--- config.mk ---
export PLATFORM = asap7
export DESIGN_NAME = uart_tx_engine
export DESIGN_NICKNAME = d
export VERILOG_FILES = /design/src/rtl/uart_pkg.sv /design/src/rtl/uart_bit_timer.sv /design/src/rtl/uart_tx_engine.sv
export SDC_FILE = /design/constraint.sdc
export NUM_CORES = 1
export LEC_CHECK = 0
export BUFFER_PORTS_ARGS = -buffer_cell BUFx2_ASAP7_75t_R
export CORE_ASPECT_RATIO = 0.8
export CORE_UTILIZATION = 60
export CORNER = WC
export CTS_CLUSTER_DIAMETER = 15
export CTS_CLUSTER_SIZE = 14
export DETAILED_ROUTE_END_ITERATION = 6
export PLACE_DENSITY_LB_ADDON = 0.15
export SYNTH_ARGS = -nofsm -noshare
export SYNTH_HDL_FRONTEND = slang
export SYNTH_HIERARCHICAL = 1
export SYNTH_MINIMUM_KEEP_SIZE = 0
export SYNTH_SLANG_ARGS = --single-unit
--- constraint.sdc ---
# times in ps, capacitances in fF
create_clock -name Clk -period 880 [get_ports Clk]
set_input_delay 220 -clock Clk [delete_from_list [all_inputs] [get_ports Clk]]
set_output_delay 220 -clock Clk [all_outputs]
set_load 3 [all_outputs]
--- src/rtl/uart_pkg.sv ---
// Shared constants and state encoding for the UART transmit path.
package uart_pkg;

  localparam int unsigned BAUD_W    = 18;
  localparam int unsigned DATA_W    = 8;
  localparam int unsigned STOP_BITS = 1;

  typedef enum logic [2:0] {
    IDLE,
    START,
    DATA,
    PARITY,
    STOP
  } tx_state_t;

endpackage

--- src/rtl/uart_bit_timer.sv ---
// Bit-time counter: latches the period at frame start and pulses bit_done on the last clock of each bit.
module uart_bit_timer #(
  parameter int unsigned BAUD_W = uart_pkg::BAUD_W
) (
  input  logic              clk,
  input  logic              rst,
  input  logic              start,
  input  logic              run,
  input  logic [BAUD_W-1:0] baud,
  output logic              bit_done
);

  logic [BAUD_W-1:0] period;
  logic [BAUD_W-1:0] count;

  assign bit_done = run && (count == period - 1'b1);

  always_ff @(posedge clk) begin
    if (rst) begin
      period <= '0;
      count  <= '0;
    end else if (start) begin
      // A zero divisor is treated as one clock per bit
      period <= (baud == '0) ? BAUD_W'(1) : baud;
      count  <= '0;
    end else if (run) begin
      if (bit_done) count <= '0;
      else          count <= count + 1'b1;
    end
  end

endmodule

--- src/rtl/uart_tx_engine.sv ---
// UART transmit engine: start bit, 7/8 data bits LSB first, optional parity, stop bit.
module uart_tx_engine
  import uart_pkg::*;
#(
  parameter int unsigned BAUD_W = uart_pkg::BAUD_W,
  parameter int unsigned DATA_W = uart_pkg::DATA_W
) (
  input  logic              Clk,
  input  logic              Rst,
  input  logic [BAUD_W-1:0] Baud_val,
  input  logic              Load,
  input  logic [DATA_W-1:0] Out_port,
  input  logic              Eight,
  input  logic              Pen,
  input  logic              Ohel,
  output logic              Tx,
  output logic              TxRdy,
  output logic              Done
);

  localparam int unsigned CNT_W = $clog2(DATA_W);

  tx_state_t         state;
  logic [DATA_W-1:0] shreg;
  logic [DATA_W-1:0] masked;
  logic [CNT_W-1:0]  bitcnt;
  logic [CNT_W-1:0]  last_bit;
  logic              eight_q;
  logic              pen_q;
  logic              par_q;
  logic              accept;
  logic              bit_done;

  assign accept   = Load && TxRdy;
  assign last_bit = eight_q ? CNT_W'(DATA_W - 1) : CNT_W'(DATA_W - 2);

  always_comb begin
    masked = Out_port;
    if (!Eight) masked[DATA_W-1] = 1'b0;
  end

  uart_bit_timer #(.BAUD_W(BAUD_W)) u_timer (
    .clk      (Clk),
    .rst      (Rst),
    .start    (accept),
    .run      (state != IDLE),
    .baud     (Baud_val),
    .bit_done (bit_done)
  );

  always_ff @(posedge Clk) begin
    if (Rst) begin
      state   <= IDLE;
      Tx      <= 1'b1;
      TxRdy   <= 1'b1;
      Done    <= 1'b0;
      shreg   <= '0;
      bitcnt  <= '0;
      eight_q <= 1'b0;
      pen_q   <= 1'b0;
      par_q   <= 1'b0;
    end else begin
      Done <= 1'b0;
      case (state)
        IDLE: begin
          if (accept) begin
            shreg   <= masked;
            eight_q <= Eight;
            pen_q   <= Pen;
            par_q   <= (^masked) ^ Ohel;
            Tx      <= 1'b0;
            TxRdy   <= 1'b0;
            bitcnt  <= '0;
            state   <= START;
          end
        end
        START: begin
          if (bit_done) begin
            Tx    <= shreg[0];
            shreg <= shreg >> 1;
            state <= DATA;
          end
        end
        DATA: begin
          if (bit_done) begin
            if (bitcnt == last_bit) begin
              bitcnt <= '0;
              if (pen_q) begin
                Tx    <= par_q;
                state <= PARITY;
              end else begin
                Tx    <= 1'b1;
                state <= STOP;
              end
            end else begin
              Tx     <= shreg[0];
              shreg  <= shreg >> 1;
              bitcnt <= bitcnt + 1'b1;
            end
          end
        end
        PARITY: begin
          if (bit_done) begin
            Tx    <= 1'b1;
            state <= STOP;
          end
        end
        STOP: begin
          // bitcnt is reused to count stop bits
          if (bit_done) begin
            if (bitcnt == CNT_W'(STOP_BITS - 1)) begin
              bitcnt <= '0;
              TxRdy  <= 1'b1;
              Done   <= 1'b1;
              state  <= IDLE;
            end else begin
              bitcnt <= bitcnt + 1'b1;
            end
          end
        end
        default: state <= IDLE;
      endcase
    end
  end

endmodule
==> qor.yml, run 1 <==
status: "complete, no violations"
worstHoldPathType: "reg2reg"
syn_area_sq_um: 54.82
dpl.hpwl_microns: 694.8
cp.required_ps: 942
remaining_drc_errors: 0
io_pins: 35
min_to: "shreg[7]"
postLayoutCoreUtil_pct: 62.81
cts_root_buf: "BUFx4"
skew_ps: 7.458
ant_nets: 0
fill_cells: 482
post_cts_resized: 0
dr_total_vias: 3658
tns_ps: 0
nNetsFinal: 448
grt_max_degree: 36
vdd_drop_max_uv: 1730
place.gp.congestion: 0.5694
path_class: "reg2reg"
rrSetupSlack_ps: 63
rr_startpoint: "u_timer/period[1]"
setup_violations: 0
grt_pass1_wl_microns: 1493
wl_microns: 910
rsz0062_at_grt: "false"
regToRegEndpoint: "shreg[7]"
syn_inst: 420
overflow: 0
period_needed_ps: 816.5
drt-initial-drc-count: 77
initial_core_util_pct: 61.57
core_area_sq_um: 89.04
min_from: "shreg[7]"
num_antenna_cells: 0
synth-seq-cells: 56
synth_warnings: 33
fin_hold_ws_ps: 99.58
holdBufCountCts: 0
synth_nets: 452
arrival_ps: 879
regArea_sq_um: 16.33
synth_area_per_cell_sq_um: 0.1305
cts_tree: "built"
cp-end-kind: "flop"
maxCapViolCount: 0
fp-row-count: 31
holdPathStages: 3
startpoint_type: "flop"
hold_viol_final: 0
die_width_microns: 12.69
period_share_pct: 92.79
maxSlewHeadroom_pct: 32.25
crit_path_max_fanout: 15
numCtsBuffers: 5
multi_input_area_sq_um: 33.05
die_area_sq_um: 133.8
ctsHtreeMaxLevel: 2
grt_use_total_pct: 8.387
cts_buffer_depth: 2
r2r_cells: 10
cts.sink_count: 56
syn2layout_area_growth_pct: 2.021
dr.pass1.iters: 4
path_clk_slew_ps: 47
grt_pass1_vias: 3257
p_per_area_nw_per_um2: 4129
viasPerCell: 7.637
clock.fmax_mhz: 1225
worst_pin_slew_ps: 216.8
drt-wirelength-per-cell_microns: 1.900
ys_seq_area_share_pct: 29.79
p_leak_nw: 625.4
port_buffers: 34
drive_gt1_share_pct: 34.53
yosysUniqueCellTypes: 35
cts_setup_buffers: 0
final_max_slew_viol_count: 0
clk_latency_ps: 87
fp.dieH_microns: 10.55
## cells in the mapped netlist (all sizes together)
cell | n | area [sq um]
AOI221 | 1 | 0.2041
OR2 | 5 | 0.4374
AND4 | 24 | 2.449
OR5 | 10 | 1.166
NAND2 | 34 | 2.974
AOI211 | 9 | 1.575
XNOR2 | 31 | 4.972
INV | 25 | 1.137
OR4 | 14 | 1.429
NOR3 | 4 | 0.6415
AO221 | 1 | 0.1458
NAND3 | 3 | 0.4811
OAI21 | 11 | 1.283
AND2 | 9 | 0.7873
AO211 | 1 | 0.2333
AO21 | 16 | 1.400
OR3 | 10 | 0.8894
DFFHQN | 56 | 16.33
OA21 | 14 | 1.429
AOI21 | 11 | 1.283
BUF | 46 | 4.301
XOR2 | 13 | 2.100
AO22 | 1 | 0.1312
AO32 | 2 | 0.2333
NOR2 | 16 | 1.458
AND3 | 29 | 2.552
OA211 | 24 | 2.799
## per-stage QoR
stage / area [sq um] / std cells / power (mW) / setup WS [ps]
after global routing: 55.93 / 479 / 0.2390 / 40.79
after floorplan: 54.82 / 420 / 0.1991 / 150.0
after global placement: 54.89 / 471 / 0.1965 / 91.93
after CTS: 55.93 / 479 / 0.2308 / 71.83
final: 55.93 / 479 / 0.2309 / 63.48
after detailed placement: 54.89 / 471 / 0.1972 / 81.22
## layer usage
metal	routed length [microns]	global-route usage, %	vias to the layer above
M2	421	22.26	1991
M3	390	14.35	179
M4	80	2.651	24
M5	16	1.723	0
M7	0	0	-
M1	-	-	1464
M6	0	0	0
## critical path, stage by stage, from the launching register on
cell and delay [ps]:
DFFHQNx1 110, AND4x1 129, AND4x1 95, AND4x1 56, XNOR2x2 59, NOR2x1 17, AND4x1 77, AND2x2 50
AOI221x1 92, OR4x1 82, AOI21x1 19
## layout by cell type, fill, tap and decap left out, types with 9 or more instances in the layout
cell type / instances
AOI21x1: 11
DFFHQNx1: 56
OR3x1: 9
OR5x1: 10
AO21x1: 16
INVx1: 23
OA21x2: 14
OAI21x1: 11
AND4x1: 24
NAND2x1: 34
XNOR2x2: 31
NOR2x1: 15
AND2x2: 9
AOI211x1: 9
OR4x1: 14
XOR2x2: 12
OA211x2: 24
AND3x1: 28
BUFx2: 35
## flip-flops by register name (all words and copies together), names as in the netlist
register and cells:
u_timer/count 18, u_timer/period 18, shreg 8, bitcnt 3, state 3, Done 1
Tx 1, TxRdy 1, eight_q 1, par_q 1, pen_q 1
## cell type report
| cell class | count | share of cell area [%] |
|---|---|---|
| clock buffers | 8 | 1.851 |
| inverters | 25 | 2.059 |
| multi-input cells | 293 | 59.10 |
| flip-flops and latches | 56 | 29.20 |
| well taps | 62 | 3.233 |
| repair buffers | 35 | 4.562 |
## worst max path at each step
stage | from | endpoint | slack [ps] | cells after the start
2_1_floorplan | u_timer/period[1] | bitcnt[1] | 150 | 14
3_3_place_gp | u_timer/period[1] | shreg[7] | 92 | 10
3_5_place_dp | u_timer/period[1] | shreg[7] | 81 | 10
4_1_cts | u_timer/period[1] | shreg[7] | 72 | 10
5_1_grt | u_timer/period[1] | shreg[7] | 41 | 10
6_report | u_timer/period[1] | shreg[7] | 63 | 10
## report_power, final
group / internal, mW / leakage [nW] / total, mW / switching [mW]
combinational: 0.0535 / 456 / 0.107 / 0.0535
sequential: 0.0753 / 151 / 0.0881 / 0.0126
clock: 0.0171 / 18.6 / 0.0354 / 0.0182
total: 0.146 / 625 / 0.231 / 0.0844
## cells by family (layout without fill, tap and decap cells)
kind of cell    after synthesis  count (layout)  share of synthesized area (%)
compound gates               91              91                          19.55
xor+xnor                     44              44                          12.90
buf+inv                      71              68                          9.920
flops                        56              56                          29.79
simple gates                158             158                          27.85
Power figures use the tool's default switching activity.
==> run 2, diff against run 1 <==
Settings changed: SYNTH_HIERARCHICAL 1 to unset, SYNTH_MINIMUM_KEEP_SIZE 0 to unset.
==> run 2 against run 1 <==
Sequential share of layout area up 2.1 points. Clock power down 15%. Synthesized cell count down 7.1%. Die area down 5.1%. Register-to-register slack better by 49 ps. Cell area down 6.8%. Wire length down 7.0%. First-iteration DRC count up 39%. Combinational power down 14%. Flip-flop and latch count unchanged. Non-clock buffer count up 2. Critical path type unchanged.
==> qor.yml, run 2 <==
setup_violations: 0  # unchanged
grt_pass1_vias: 3005  # -7.7%
drt-wirelength-per-cell_microns: 1.893  # -0.38%
port_buffers: 34  # unchanged
cp-end-kind: "flop"
post_cts_resized: 0  # unchanged
yosysUniqueCellTypes: 36  # +2.9%
synth_flop_cell: "DFFHQNx1"
ctsHtreeMaxLevel: 2  # unchanged
rsz0062_at_grt: "false"
yosysMostFrequentCell: "DFFHQNx1"
ant_nets: 0  # unchanged
min_to: "u_timer.count[1]"
tns_ps: 0  # unchanged
startpoint_type: "flop"
dr.pass1.iters: 4  # unchanged
hold_viol_final: 0  # unchanged
async_reset_ff_share_pct: 0  # unchanged
status: "complete, no violations"
postLayoutCoreUtil_pct: 62.43  # -0.39 points
regToRegEndpoint: "shreg[3]"
grt_use_total_pct: 8.220  # -0.17 points
max_stage_delay_ps: 125  # -4 ps
syn_inst: 390  # -7.1%
skew_ps: 10.56  # +3.105 ps
clock.fmax_mhz: 1304  # +6.4%
drt-initial-drc-count: 107  # +39%
reg.largest.list: "u_timer.count: 18 flops, u_timer.period: 18 flops, shreg: 8 flops"
path_cells: "AND4x1 -> AND5x1 -> XNOR2x2 -> OR5x1 -> OR5x1 -> AO221x1 -> NAND2x1 -> OA211x2"
synth_area_leaders: "DFFHQNx1 (32%), XNOR2x2 (8.7%), OA211x2 (7.5%)"
dpl.hpwl_microns: 644.2  # -7.3%
finalInstanceArea_sq_um: 52.15  # -6.8%
final_max_slew_viol_count: 0  # unchanged
min_from: "u_timer.count[0]"
cts_root_buf: "BUFx2"
fp-row-count: 30  # -3.2%
cts_setup_buffers: 0  # unchanged
fin_hold_ws_ps: 98.56  # -1.018 ps
numCtsBuffers: 5  # unchanged
rrSetupSlack_ps: 113  # +49 ps
place.gp.congestion: 0.5641  # -0.93%
wl_microns: 846  # -7.0%
p_leak_nw: 595.1  # -4.9%
vdd_drop_max_uv: 1609  # -7.0%
fp.dieH_microns: 10.28  # -2.6%
die_area_sq_um: 126.9  # -5.1%
viasPerCell: 7.365  # -3.6%
yosys.area.top_type: "DFFHQNx1"
worst_pin_slew_ps: 217.1  # +0.2468 ps
syn_area_sq_um: 51.41  # -6.2%
worstHoldPathType: "reg2reg"
grt_pass1_wl_microns: 1394  # -6.6%
cts_tree: "built"
crit_top_cell: "OR5x1"
p_per_area_nw_per_um2: 4076  # -1.3%
clk_latency_ps: 92  # +4 ps
synth_nets: 422  # -6.6%
crit_path_max_fanout: 16  # +1
initial_core_util_pct: 61.54  # about the same
io_pins: 35  # unchanged
rr_startpoint: "u_timer.period[4]"
place_area_sq_um: 51.37  # -6.4%
synth_warnings: 1  # -97%
path_class: "reg2reg"
yosys-top-cells-count: "DFFHQNx1 (56), BUFx2 (36), NAND2x1 (35)"
drive_gt1_share_pct: 39.02  # +4.5 points
synth_top_area_share_pct: 31.76  # +2.0 points
final_common_cell: "DFFHQNx1"
cp_slowest_cell: "DFFHQNx1"
cts.sink_count: 56  # unchanged
synth_area_per_cell_sq_um: 0.1318  # +0.99%
die_width_microns: 12.35  # -2.7%
holdPathStages: 2  # -1
r2r_cells: 8  # -2
core_area_sq_um: 83.54  # -6.2%
final_cell_mix: "DFFHQNx1 (56), BUFx2 (42), NAND2x1 (35)"
ys_seq_area_share_pct: 31.76  # +2.0 points
nNetsFinal: 418  # -6.7%
cp.required_ps: 951  # +9 ps
crit_family: "simple AND/OR/NAND/NOR gates"
grt_max_degree: 36  # unchanged
arrival_ps: 838  # -41 ps
crit_buf_inv: 0  # unchanged
remaining_drc_errors: 0  # unchanged
synth-seq-cells: 56  # unchanged
path_clk_slew_ps: 85  # +38 ps
holdBufCountCts: 0  # unchanged
syn2layout_area_growth_pct: 1.447
maxCapViolCount: 0  # unchanged
period_needed_ps: 767.0  # -49.47 ps
maxSlewHeadroom_pct: 32.17  # -0.077 points
period_share_pct: 87.16  # -5.6 points
overflow: 0  # unchanged
cts_buffer_depth: 2  # unchanged
dr_total_vias: 3292  # -10%
num_antenna_cells: 0  # unchanged
[run 2: changes by cell type in the layout (fill, tap and decap cells not counted), sizes merged, moves of 6 or more]
cell | previous run | this run
AOI21 | 11 | 5
OA211 | 24 | 33
AND4 | 24 | 8
OA21 | 14 | 2
AOI211 | 9 | 0
AND3 | 29 | 23
AND2 | 9 | 15
[run 2: how the worst max path moves through the flow]
stage | startpoint | endpoint | slack [ps] | depth (start not counted)
after floorplan | u_timer.period[4] | shreg[6] | 163 | 12
after global placement | u_timer.period[4] | shreg[3] | 144 | 8
after detailed placement | u_timer.period[4] | shreg[1] | 135 | 8
after CTS | u_timer.period[4] | shreg[1] | 117 | 8
after global routing | u_timer.period[5] | shreg[4] | 92 | 8
final | u_timer.period[4] | shreg[3] | 113 | 8
[run 2: report_power, final]
| part | internal, mW | switching, mW | total [mW] |
|---|---|---|---|
| clock network | 0.00991 | 0.0203 | 0.0302 |
| registers | 0.0779 | 0.0120 | 0.0900 |
| logic | 0.0474 | 0.0445 | 0.0923 |
[run 2: layout make-up]
class	instances	area, sq um
Timing Repair Buffer	37	2.697
Fill cell	444	31.39
Sequential cell	56	16.33
Multi-Input combinational cell	264	29.63
Clock inverter	2	0.2187
Tap cell	60	1.750
Inverter	22	0.9623
Clock buffer	6	0.5686
[run 2: through the flow]
| step | cells | total power [mW] | setup WS, ps |
|---|---|---|---|
| floorplan | 390 | 0.1941 | 162.9 |
| global placement | 439 | 0.1834 | 143.7 |
| detailed placement | 439 | 0.1841 | 135.2 |
| CTS | 447 | 0.2128 | 116.6 |
| global route | 447 | 0.2199 | 92.43 |
| finish | 447 | 0.2126 | 113.0 |
[run 2: worst register-to-register path, stage by stage (launching register included)]
cell,delay (ps)
DFFHQNx1,125
AND4x1,91
AND5x1,84
XNOR2x2,62
OR5x1,71
OR5x1,107
AO221x1,120
NAND2x1,41
OA211x2,45
[run 2: per-layer routing]
layer | global-route usage (%) | vias to the layer above | routed length, microns
M1 | - | 1328 | -
M2 | 22.05 | 1768 | 379
M3 | 14.21 | 175 | 377
M4 | 2.475 | 21 | 71
M5 | 1.671 | 0 | 18
M6 | 0 | 0 | 0
M7 | 0 | - | 0
[run 2: logic make-up (layout without fill, tap and decap cells)]
| family | after synthesis | after routing | synth area share (%) |
|---|---|---|---|
| XOR/XNOR | 44 | 44 | 13.78 |
| AND/OR/NAND/NOR | 136 | 136 | 24.87 |
| buffers and inverters | 70 | 67 | 10.61 |
| flip-flops | 56 | 56 | 31.76 |
| AO/OA/AOI/OAI | 84 | 84 | 18.97 |
==> run 3, diff against run 2 <==
Settings changed: CORE_UTILIZATION 60 to 46, CTS_CLUSTER_DIAMETER 15 to 5.
==> run 3 against run 2 <==
Power decreased by 0.64%. First-iteration DRC count is 4.7% lower. Die area is 25% higher. Critical endpoint is now shreg[5].
==> qor.yml, run 3 (synthesis gave the netlist of run 2 again) <==
fill_cells: 566  # +27%
power_mw: 0.2112  # -0.64%
cts.sink_count: 56  # unchanged
maxCapViolCount: 0  # unchanged
path_class: "reg2reg"
startpoint_type: "flop"
finalInstanceArea_sq_um: 52.37  # +0.42%
skew_ps: 8.272  # -2.291 ps
regArea_sq_um: 16.33  # unchanged
fp-row-count: 34  # +13%
holdPathStages: 2  # unchanged
final_max_slew_viol_count: 0  # unchanged
path_clk_slew_ps: 49  # -36 ps
viasPerCell: 7.145  # -3.0%
port_buffers: 34  # unchanged
drive_gt1_share_pct: 39.02  # unchanged
crit_path_max_fanout: 16  # unchanged
drt-wirelength-per-cell_microns: 1.919  # +1.4%
die_width_microns: 13.82  # +12%
postLayoutCoreUtil_pct: 48.46  # -14 points
num_antenna_cells: 0  # unchanged
grt_pass1_wl_microns: 1409  # +1.1%
rsz0062_at_grt: "false"
wl_m2_microns: 403  # +6.3%
tns_ps: 0  # unchanged
core_area_sq_um: 108.1  # +29%
die_area_sq_um: 158.3  # +25%
ant_nets: 0  # unchanged
overflow: 0  # unchanged
fin_hold_ws_ps: 101.3  # +2.699 ps
cts_tree: "built"
min_to: "TxRdy"
ctsHtreeMaxLevel: 2  # unchanged
r2r_cells: 8  # unchanged
cp.required_ps: 948  # -3 ps
dr.pass1.iters: 4  # unchanged
wl_m3_microns: 378  # +0.27%
rrSetupSlack_ps: 123  # +10 ps
post_cts_resized: 0  # unchanged
place.gp.congestion: 0.5680  # +0.69%
period_needed_ps: 756.8  # -10.29 ps
dr_total_vias: 3251  # -1.2%
wl_microns: 873  # +3.2%
maxUsedRoutingLayer: "M5"
hold_viol_final: 0  # unchanged
grt_use_total_pct: 6.860  # -1.4 points
final_cell_mix: "DFFHQNx1 (56), BUFx2 (38), NAND2x1 (35)"
period_share_pct: 85.99  # -1.2 points
syn2layout_area_growth_pct: 1.872
arrival_ps: 825  # -13 ps
grt_max_degree: 36  # unchanged
cp-end-kind: "flop"
worstHoldPathType: "reg2reg"
clk_latency_ps: 88  # -3 ps
p_leak_nw: 594.6  # about the same
multi_input_area_sq_um: 29.63  # unchanged
numCtsBuffers: 5  # unchanged
cts_buffer_depth: 2  # unchanged
nNetsFinal: 418  # unchanged
holdBufCountCts: 0  # unchanged
p_per_area_nw_per_um2: 4033  # -1.1%
setup_violations: 0  # unchanged
drt-initial-drc-count: 102  # -4.7%
io_pins: 35  # unchanged
clock.fmax_mhz: 1321  # +1.4%
reg.largest.list: "u_timer.count: 18 flops, u_timer.period: 18 flops, shreg: 8 flops"
initial_core_util_pct: 47.57  # -14 points
remaining_drc_errors: 0  # unchanged
cts_root_buf: "BUFx4"
cts_setup_buffers: 0  # unchanged
fp.dieH_microns: 11.46  # +11%
status: "complete, no violations"
regToRegEndpoint: "shreg[5]"
wl_m4_microns: 65  # -8.5%
worst_pin_slew_ps: 202.3  # -14.72 ps
place_area_sq_um: 51.60  # +0.45%
dpl.hpwl_microns: 669.1  # +3.9%
vdd_drop_max_uv: 995.4  # -38%
rr_startpoint: "u_timer.period[4]"
min_from: "TxRdy"
final_common_cell: "DFFHQNx1"
grt_pass1_vias: 2899  # -3.5%
maxSlewHeadroom_pct: 36.77  # +4.6 points
-- run 3: how the worst max path moves through the flow --
stage | startpoint | to | slack [ps]
finish | u_timer.period[4] | shreg[5] | 123
global route | u_timer.period[4] | shreg[4] | 104
CTS | u_timer.period[4] | shreg[6] | 128
detailed placement | u_timer.period[4] | shreg[6] | 133
global placement | u_timer.period[4] | shreg[3] | 142
floorplan | u_timer.period[4] | shreg[6] | 163
-- run 3: where the power goes --
group          total [mW]  internal (mW)  switching (mW)
combinational      0.0922         0.0474          0.0444
clock              0.0295         0.0101          0.0194
sequential         0.0896         0.0776          0.0118
-- run 3: area by class of cell --
| class | instances | share of cell area [%] |
|---|---|---|
| multi-input combinational | 264 | 56.57 |
| tap | 68 | 3.786 |
| sequential | 56 | 31.18 |
| clock inverter | 2 | 0.3619 |
| timing repair buffer | 37 | 5.150 |
| clock buffer | 6 | 1.114 |
| inverter | 22 | 1.837 |
-- run 3: metal layers --
metal	vias up	track usage [%]
M7	-	0
M6	0	0
M5	0	2.024
M4	26	2.414
M3	137	11.40
M2	1759	17.96
M1	1329	-
-- run 3: worst max-delay path: stages, from the launching register on --
cell and delay (ps):
DFFHQNx1 117, AND4x1 90, AND5x1 83, XNOR2x2 63
OR5x1 72, OR5x1 107, AO221x1 120, NAND2x1 36
OA211x2 45
-- run 3: metrics by stage --
step,setup WS (ps),cells
finish,123.2,455
CTS,127.7,455
floorplan,162.9,390
global placement,141.9,447
global route,103.9,455
detailed placement,133.3,447
